--- config.mk ---
export PLATFORM = ihp-sg13g2
export DESIGN_NAME = burst_randomizer
export DESIGN_NICKNAME = d
export VERILOG_FILES = /design/src/rtl/rand_pkg.sv /design/src/rtl/prbs_unroll.sv /design/src/rtl/burst_randomizer.sv
export SDC_FILE = /design/constraint.sdc
export NUM_CORES = 1
export LEC_CHECK = 0
export BUFFER_PORTS_ARGS = -buffer_cell sg13g2_buf_2
export CELL_PAD_IN_SITES_DETAIL_PLACEMENT = 1
export CELL_PAD_IN_SITES_GLOBAL_PLACEMENT = 2
export CORE_MARGIN = 20
export CORE_UTILIZATION = 39
export DETAILED_ROUTE_END_ITERATION = 8
export GPL_TIMING_DRIVEN = 1
export PLACE_DENSITY_LB_ADDON = 0.1
export RECOVER_POWER = 50
export SYNTH_ARGS = -nofsm -noshare
export SYNTH_HDL_FRONTEND = slang
export SYNTH_HIERARCHICAL = 1
export SYNTH_SLANG_ARGS = --single-unit
--- constraint.sdc ---
create_clock -name clk -period 2.8 [get_ports clk]
set_input_delay 0.42 -clock clk [delete_from_list [all_inputs] [get_ports clk]]
set_output_delay 0.42 -clock clk [all_outputs]
set_load 0.01 [all_outputs]
--- src/rtl/rand_pkg.sv ---
// Shared types and the single-bit PRBS step (1 + x^14 + x^15) for the burst randomizer.
package rand_pkg;

    typedef enum logic [1:0] {
        IDLE = 2'd0,
        RUN  = 2'd1,
        PAD  = 2'd2
    } state_t;

    localparam int PRBS_LEN = 15;
    localparam int TAP_A    = 13;
    localparam int TAP_B    = 14;

    // Returns {next_v, fb}; fb is also the keystream bit for this step.
    function automatic logic [PRBS_LEN:0] prbs_step(input logic [PRBS_LEN-1:0] v);
        logic fb;
        fb = v[TAP_A] ^ v[TAP_B];
        return {v[PRBS_LEN-2:0], fb, fb};
    endfunction

endpackage

--- src/rtl/prbs_unroll.sv ---
// Combinational W-step LFSR advance; keystream bit W-1 is the first step in time.
module prbs_unroll
    import rand_pkg::*;
#(
    parameter int W = 8
) (
    input  logic [PRBS_LEN-1:0] v,
    output logic [PRBS_LEN-1:0] next_v,
    output logic [W-1:0]        keystream
);

    logic [PRBS_LEN-1:0] cur;
    logic [PRBS_LEN:0]   step;

    always_comb begin
        cur       = v;
        step      = '0;
        keystream = '0;
        for (int i = 0; i < W; i++) begin
            step             = prbs_step(cur);
            keystream[W-1-i] = step[0];
            cur              = step[PRBS_LEN:1];
        end
        next_v = cur;
    end

endmodule

--- src/rtl/burst_randomizer.sv ---
// Burst-aware PRBS randomizer/derandomizer: per-burst seed and word count, W bits per clock.
// Optional RAND_PAD_EN: an early in_last pads the remaining burst with randomized all-ones words.
module burst_randomizer
    import rand_pkg::*;
#(
    parameter int W     = 8,
    parameter int LEN_W = 16
) (
    input  logic                clk,
    input  logic                reset,
    input  logic                cfg_valid,
    output logic                cfg_ready,
    input  logic [PRBS_LEN-1:0] cfg_seed,
    input  logic [LEN_W-1:0]    cfg_len,
    input  logic [W-1:0]        in_data,
    input  logic                in_valid,
    input  logic                in_last,
    output logic                in_ready,
    output logic [W-1:0]        out_data,
    output logic                out_valid,
    output logic                out_last,
    input  logic                out_ready,
    output logic                busy
);

    state_t              state, state_nx;
    logic [PRBS_LEN-1:0] lfsr, lfsr_nx;
    logic [LEN_W-1:0]    cnt;
    logic [W-1:0]        keystream;
    logic                out_free, cfg_fire, in_fire, pad_fire, word_fire, final_word, go_pad;

    prbs_unroll #(.W(W)) u_unroll (
        .v         (lfsr),
        .next_v    (lfsr_nx),
        .keystream (keystream)
    );

    assign out_free   = !out_valid || out_ready;
    assign cfg_ready  = (state == IDLE);
    assign busy       = (state != IDLE);
    assign in_ready   = (state == RUN) && out_free;
    assign cfg_fire   = cfg_valid && cfg_ready;
    assign in_fire    = in_valid && in_ready;

`ifdef RAND_PAD_EN
    assign pad_fire   = (state == PAD) && out_free;
    assign go_pad     = in_fire && in_last && (cnt > LEN_W'(1));
`else
    logic unused_last;
    assign unused_last = in_last;
    assign pad_fire    = 1'b0;
    assign go_pad      = 1'b0;
`endif

    assign word_fire  = in_fire || pad_fire;
    assign final_word = word_fire && (cnt == LEN_W'(1));

    always_comb begin
        state_nx = state;
        case (state)
            IDLE: if (cfg_fire && (cfg_len != '0)) state_nx = RUN;
            RUN: begin
                if (final_word)  state_nx = IDLE;
                else if (go_pad) state_nx = PAD;
            end
`ifdef RAND_PAD_EN
            PAD: if (final_word) state_nx = IDLE;
`endif
            default: state_nx = IDLE;
        endcase
    end

    always_ff @(posedge clk or posedge reset) begin
        if (reset) begin
            state     <= IDLE;
            lfsr      <= '0;
            cnt       <= '0;
            out_data  <= '0;
            out_valid <= 1'b0;
            out_last  <= 1'b0;
        end else begin
            state <= state_nx;
            if (cfg_fire) begin
                lfsr <= cfg_seed;
                cnt  <= cfg_len;
            end else if (word_fire) begin
                lfsr <= lfsr_nx;
                cnt  <= cnt - LEN_W'(1);
            end
            // Single output register; holds data and last while stalled.
            if (word_fire) begin
                out_valid <= 1'b1;
                out_data  <= (pad_fire ? {W{1'b1}} : in_data) ^ keystream;
                out_last  <= (cnt == LEN_W'(1));
            end else if (out_ready) begin
                out_valid <= 1'b0;
            end
        end
    end

endmodule

==> results.ini, run 1 <==
[layout]
drive_above_1_share_pct=19.33
most-common-layout-cells=44 x buf_2, 42 x dfrbpq_1, 30 x mux2_1
finalNetCount=341
area_growth_pct=13.36
final_common_cell=buf_2
num_antenna_cells=0
fillers=695

[timing]
fmax_ghz=0.6530
fanout_violations=0
slew_headroom_pct=85.60
min_period_ps=1531
hold_viol=0
rsz0062_at_grt=no
tns_ps=0
fin_crit_sh_pct=54.70
skew_ps=4.003
setup_viol=0
worst_pin_slew_ps=361.0
report.final.slew_viol_count=0

[grt]
grt_max_degree=9
antenna_found_initial=0
grt_pass1_vias=2014
grt-ovfl-total=0
grt_first_pass_wirelength_mm=13.64
track_usage_pct=5.919

[hold_path]
min-delay-path-class=reg -> reg

[synth]
syn_inst=239
synthesis.nets=284
synth_area_mm2=0.004222
yosys_warnings=4
synth_cell_types=31
synth_area_per_cell_um2=17.67
yosysSeqAreaShare_pct=48.73
synth.ff_latch_count=42

[route]
ant_nets=0
wl_per_cell_um=29.50
wl_metal3_mm=3.794
wl_metal4_um=56
first_iter_violations=88
vias=1841
drc_errors=0
routed_wl_mm=8.849
first_pass_iters=4
wl_metal2_mm=4.998
top_layer=Metal4
vias_per_cell=6.137

[floorplanning]
die_h_um=144.0
die_area_mm2=0.02075
start_util_pct=41.44
placement_rows=26
n_tap_cell=0
io_pins=58
coreArea_mm2=0.01019
die-width_um=144.0

[clock_tree]
cts_resized=0
cts_setup_buffers=0
cts_tree=built
clock_path_buffers=2
cts_max_level=3
clk_pin_slew_worst_paths_ps=40
cts.hold.buffers_added=0
clockRootBuffer=buf_4
cts.sinks=42
cts_inserted_buffers=9
insertion_delay_ps=230

[power_and_ir_drop]
power.share.switching_pct=24.77
switching_power_uw=535.2
internal_power_mw=1.625
clock_power_share_pct=12.5
powerDensity_mw_per_mm2=451.3
p_comb_share_pct=27.7
power.total_mw=2.160
p_seq_share_pct=59.9
peakVddDrop_v=0.003683
power_leakage_nw=338.3

[worst_setup_path]
arrival_ps=1640
worstSetupPathType=reg -> reg
cp_max_fo=8
crit_required_ps=2910
cp-start-kind=flop
cp-end-kind=flop

[place]
gp_congestion=0.5206
place_hpwl_mm=6.930
portBuffers=56

[status]
status=complete, no violations

[run]
drv_cap=0

-- stage by stage --
step           hold WS [ps]  std cells  utilization (%)  setup slack [ps]  cell area, µm²
3_3_place_gp          270.0        285            45.62              1140            4648
4_1_cts               288.2        300            47.22              1343            4812
3_5_place_dp          275.5        285            45.62              1156            4648
5_1_grt               300.2        300            46.97              1096            4786
6_report              281.5        300            46.97              1269            4786
2_1_floorplan         287.2        239                -              1440            4222
-- power by group through the flow --
stage	logic (mW)	registers [mW]	clock network, mW
global route	0.659	1.32	0.301
CTS	0.615	1.30	0.281
finish	0.598	1.29	0.269
global placement	0.598	1.30	0
floorplan	0.510	1.29	0
detailed placement	0.608	1.31	0
-- layout make-up --
cell class              instances  area (µm²)  share of cell area, %
clock inverters                 6       32.66                 0.6823
flip-flops and latches         42        2058                  42.99
clock buffers                   9       130.6                  2.729
repair buffers                 70       587.9                  12.28
inverters                       7       38.10                 0.7961
multi-input cells             166        1940                  40.52
-- flip-flops by register name (all words and copies together) (netlist names) --
signal	flops
state	1
lfsr	15
cnt	16
out_data	8
out_last	1
out_valid	1
-- critical path: stages, from the launching register on --
cell and delay (ps):
dfrbpq_1 240, nand2_1 230, nor2_1 310, buf_1 300, mux2_1 220, mux2_1 110
-- worst paths after layout --
kind / start / endpoint / slack (ps) / cells past startpoint
setup / recovery: state[0] / lfsr[6] / 1270 / 5
hold / removal: out_data[7] / out_data[7] / 280 / 2
setup reg to reg: state[0] / lfsr[6] / 1270 / 5
hold reg to reg: out_data[7] / out_data[7] / 280 / 2
max in group asynchronous: reset / cnt[14] / 1700 / 4
min in group asynchronous: reset / cnt[11] / 530 / 2
-- kinds of logic after synthesis --
kind of cell           after synthesis  share of synthesized area [%]
XOR/XNOR                            17                          5.845
AND/OR/NAND/NOR                     81                          18.22
AO/OA/AOI/OAI                       38                          9.063
buffers and inverters               31                          5.243
flip-flops                          42                          48.73
multiplexers                        30                          12.89
-- cell usage after synthesis (all sizes together) --
cell type | n | share of area (%)
and2 | 5 | 1.1
or3 | 1 | 0.30
nand3 | 6 | 1.3
nor3 | 6 | 1.5
inv | 7 | 0.90
nand4 | 6 | 1.5
nor2b | 2 | 0.52
mux2 | 30 | 13
o21ai | 22 | 4.7
a21oi | 4 | 0.86
xor2 | 9 | 3.1
a21o | 5 | 1.5
nand2b | 2 | 0.43
nor4 | 9 | 2.6
buf | 24 | 4.3
a221oi | 2 | 0.69
nor2 | 8 | 1.5
or2 | 4 | 0.90
nand3b | 6 | 1.8
nand2 | 24 | 4.1
and4 | 1 | 0.34
and3 | 1 | 0.30
xnor2 | 8 | 2.8
dfrbpq | 42 | 49
a22oi | 5 | 1.3
-- per-layer routing --
layer / vias to the layer above / GRT usage, %
Metal4: 0 / 0
Metal5: - / 0
Metal2: 848 / 15.61
Metal1: 981 / -
Metal3: 12 / 8.899
No activity file was read; power rests on OpenSTA's default activity.
==> run 2: changes to the inputs <==
Settings changed: ABC_AREA set to 1, CORE_UTILIZATION 39 to 34.
Clock period 2.8 ns to 1.6 ns, I/O delays scaled along.
==> run 2 against run 1 <==
Against the previous run:
- clock skew about the same
- worst setup slack got worse by 1100 ps
- hold slack got worse by 74 ps
- synthesized cell count increased by 18%
- core utilization decreased by 4.9 points
- combinational power increased to 2.5 times the previous value
- sequential power increased by 71%
- count of clock-buffer cells in the layout unchanged
- first-iteration DRC count decreased by 43%
- sequential share of layout area decreased by 1.3 points
- total power increased by 94%
- critical path type unchanged
- critical endpoint is now lfsr[1]
- largest power group unchanged
==> results.ini, run 2 <==
[place]
place_hpwl_mm=7.477  ; was 6.930 mm
dp.cells=339  ; was 285
portBuffers=56  ; unchanged
gp_congestion=0.5138  ; was 0.5206

[clock_tree]
clock_path_buffers=2  ; unchanged
clockRootBuffer=buf_4  ; unchanged
clk_pin_slew_worst_paths_ps=50  ; was 40 ps
cts_inserted_buffers=9  ; unchanged
insertion_delay_ps=230  ; about the same
cts.sinks=42  ; unchanged
cts.hold.buffers_added=0  ; unchanged
cts_max_level=3  ; unchanged
cts_tree=built  ; unchanged

[route]
vias=2069  ; was 1,841
wl_per_cell_um=26.26  ; was 29.50 µm
ant_nets=0  ; unchanged
drc_errors=0  ; unchanged
first_pass_iters=4  ; unchanged
routed_wl_mm=9.375  ; was 8.849 mm
vias_per_cell=5.796  ; was 6.137
first_iter_violations=50  ; was 88

[timing]
rsz0062_at_grt=no  ; unchanged
fmax_ghz=0.6982  ; was 0.6530 GHz
hold_viol=0  ; unchanged
setup_viol=0  ; unchanged
fin_crit_sh_pct=89.52  ; was 54.70%
tns_ps=0  ; unchanged
skew_ps=4.449  ; was 4.003 ps
min_period_ps=1432  ; was 1531 ps
worst_pin_slew_ps=258.6  ; was 361.0 ps
slew_headroom_pct=89.69  ; was 85.60%
fanout_violations=0  ; unchanged
report.final.slew_viol_count=0  ; unchanged

[worst_setup_path]
arrival_ps=1520  ; was 1640 ps
cp-end-kind=flop  ; unchanged
cp-start-kind=flop  ; unchanged
cp_max_fo=8  ; unchanged
crit_required_ps=1690  ; was 2910 ps
worstSetupPathType=reg -> reg  ; unchanged

[synth]
synth.largest_area_cell=dfrbpq_1  ; unchanged
synth_cell_types=24  ; was 31
synth.ff_latch_count=42  ; unchanged
synth.area.mux_share_pct=0  ; was 12.89%
yosys.area_share.xor_xnor_pct=6.891  ; was 5.845%
yosys_warnings=4  ; unchanged
synth_area_per_cell_um2=14.89  ; was 17.67 µm²
yosys-top-cells-count=53 x o21ai_1, 50 x nand2_1, 42 x dfrbpq_1  ; was 42 x dfrbpq_1, 30 x mux2_1, 24 x nand2_1
synth-compound-area-share_pct=15.80  ; was 9.063%
synthTopCellsByArea=dfrbpq_1 49%, o21ai_1 11%, nand2_1 8.6%  ; was dfrbpq_1 49%, mux2_1 13%, o21ai_1 4.7%
yosysSeqAreaShare_pct=48.84  ; was 48.73%
syn_inst=283  ; was 239
synthSimpleGateAreaFrac_pct=21.41  ; was 18.22%
synth_top_area_share_pct=48.84  ; was 48.73%
synth_most_common_cell=o21ai_1  ; was dfrbpq_1
synthFlopType=dfrbpq_1  ; unchanged
synthesis.nets=328  ; was 284
synth_area_mm2=0.004213  ; was 0.004222 mm²
synth_comb_area_leader=simple AND/OR/NAND/NOR gates  ; unchanged

[floorplanning]
io_pins=58  ; unchanged
die_area_mm2=0.02290  ; was 0.02075 mm²
start_util_pct=35.90  ; was 41.44%
n_tap_cell=0  ; unchanged
die_h_um=151.3  ; was 144.0 µm
placement_rows=28  ; was 26
coreArea_mm2=0.01174  ; was 0.01019 mm²
die-width_um=151.3  ; was 144.0 µm

[power_and_ir_drop]
powerDensity_mw_per_mm2=846.2  ; was 451.3 mW/mm²
peakVddDrop_v=0.01395  ; was 0.003683 V
power_leakage_nw=415.3  ; was 338.3 nW

[layout]
fin_cells=357  ; was 300
regMostFlops=cnt  ; unchanged
area_growth_pct=17.27  ; was 13.36%
final_common_cell=o21ai_1  ; was buf_2
fillers=857  ; was 695
most-common-layout-cells=53 x o21ai_1, 50 x nand2_1, 45 x buf_2  ; was 44 x buf_2, 42 x dfrbpq_1, 30 x mux2_1
drive_above_1_share_pct=18.77  ; was 19.33%
largest_register_ffs=16  ; unchanged
top_regs=cnt (16), lfsr (15), out_data (8)  ; unchanged
finalNetCount=398  ; was 341
num_antenna_cells=0  ; unchanged

[grt]
grt_pass1_vias=2256  ; was 2,014
track_usage_pct=5.709  ; was 5.919%
antenna_found_initial=0  ; unchanged
grt-ovfl-total=0  ; unchanged
grt_first_pass_wirelength_mm=14.67  ; was 13.64 mm
grt_max_degree=9  ; unchanged

[run]
drv_cap=0  ; unchanged

[hold_path]
min-delay-path-class=in -> reg  ; was reg -> reg

[status]
status=complete, no violations  ; unchanged

-- run 2: cell count changes in the layout (fill, tap and decap cells not counted), sizes merged, moves of 5 or more --
cell and change:
mux2 -30, nand2b +18, nand2 +28, inv +8, o21ai +31, buf +16, and2 -5, nor4 -5
nand3b -5, nor2 +9
-- run 2: layout make-up --
type / count / area (µm²) / area share, %
Clock inverter: 6 / 32.66 / 0.6610
Timing Repair Buffer: 86 / 778.4 / 15.75
Sequential cell: 42 / 2058 / 41.65
Clock buffer: 9 / 130.6 / 2.644
Inverter: 15 / 83.46 / 1.689
Multi-Input combinational cell: 199 / 1858 / 37.61
-- run 2: critical path, cell delays in order, from the launching register on --
cell	delay (ps)
dfrbpq_1	180
nor2b_1	120
nor2_1	60
nand2_1	50
inv_1	100
nor2_2	150
buf_8	130
buf_8	70
buf_1	160
buf_4	170
nand2_1	60
o21ai_1	50
-- run 2: cells by family after synthesis --
family	count (synthesis)
flops	42
simple gates	108
xor+xnor	20
buf+inv	42
compound gates	71
-- run 2: worst paths after layout --
| check | from | depth (start not counted) | slack (ps) | end |
|---|---|---|---|---|
| setup / recovery | out_valid | 11 | 170 | lfsr[1] |
| hold / removal | out_ready | 3 | 210 | out_valid |
| setup reg to reg | out_valid | 11 | 170 | lfsr[1] |
| hold reg to reg | lfsr[5] | 2 | 290 | lfsr[5] |
| max in group asynchronous | reset | 4 | 770 | state[0] |
| min in group asynchronous | reset | 2 | 340 | lfsr[5] |
-- run 2: layer usage --
| layer | GRT usage [%] | vias to the layer above | wire length (µm) |
|---|---|---|---|
| Metal2 | 12.97 | 934 | 4701 |
| Metal1 | - | 1109 | - |
| Metal3 | 10.15 | 24 | 4628 |
| Metal4 | 0 | 2 | 39 |
| Metal5 | 0 | - | 5 |
-- run 2: report_power, final --
part / total [mW] / switching, mW / internal [mW]
clock: 0.472 / 0.254 / 0.218
combinational: 1.50 / 0.833 / 0.663
sequential: 2.21 / 0.189 / 2.02
total: 4.18 / 1.28 / 2.91
-- run 2: what timing repair did --
item | 4_1_cts | 5_1_grt
endpoints found under the setup margin | 0 | 5
resized for setup | 0 | 2
endpoints found under the hold margin | 0 | 0
setup buffers | 0 | 3
-- run 2: stage by stage --
step                utilization, %  worst slack [ps]  power, mW  hold slack (ps)  area [µm²]
floorplan                        -             420.0      3.305            265.1        4213
global placement             40.55             312.7      3.713            273.3        4759
detailed placement           40.68            -56.53      3.755            278.9        4774
CTS                          42.07             3.678      4.234            197.2        4937
global route                 42.10             11.77      4.487            189.9        4941
finish                       42.10             167.7      4.181            207.6        4941
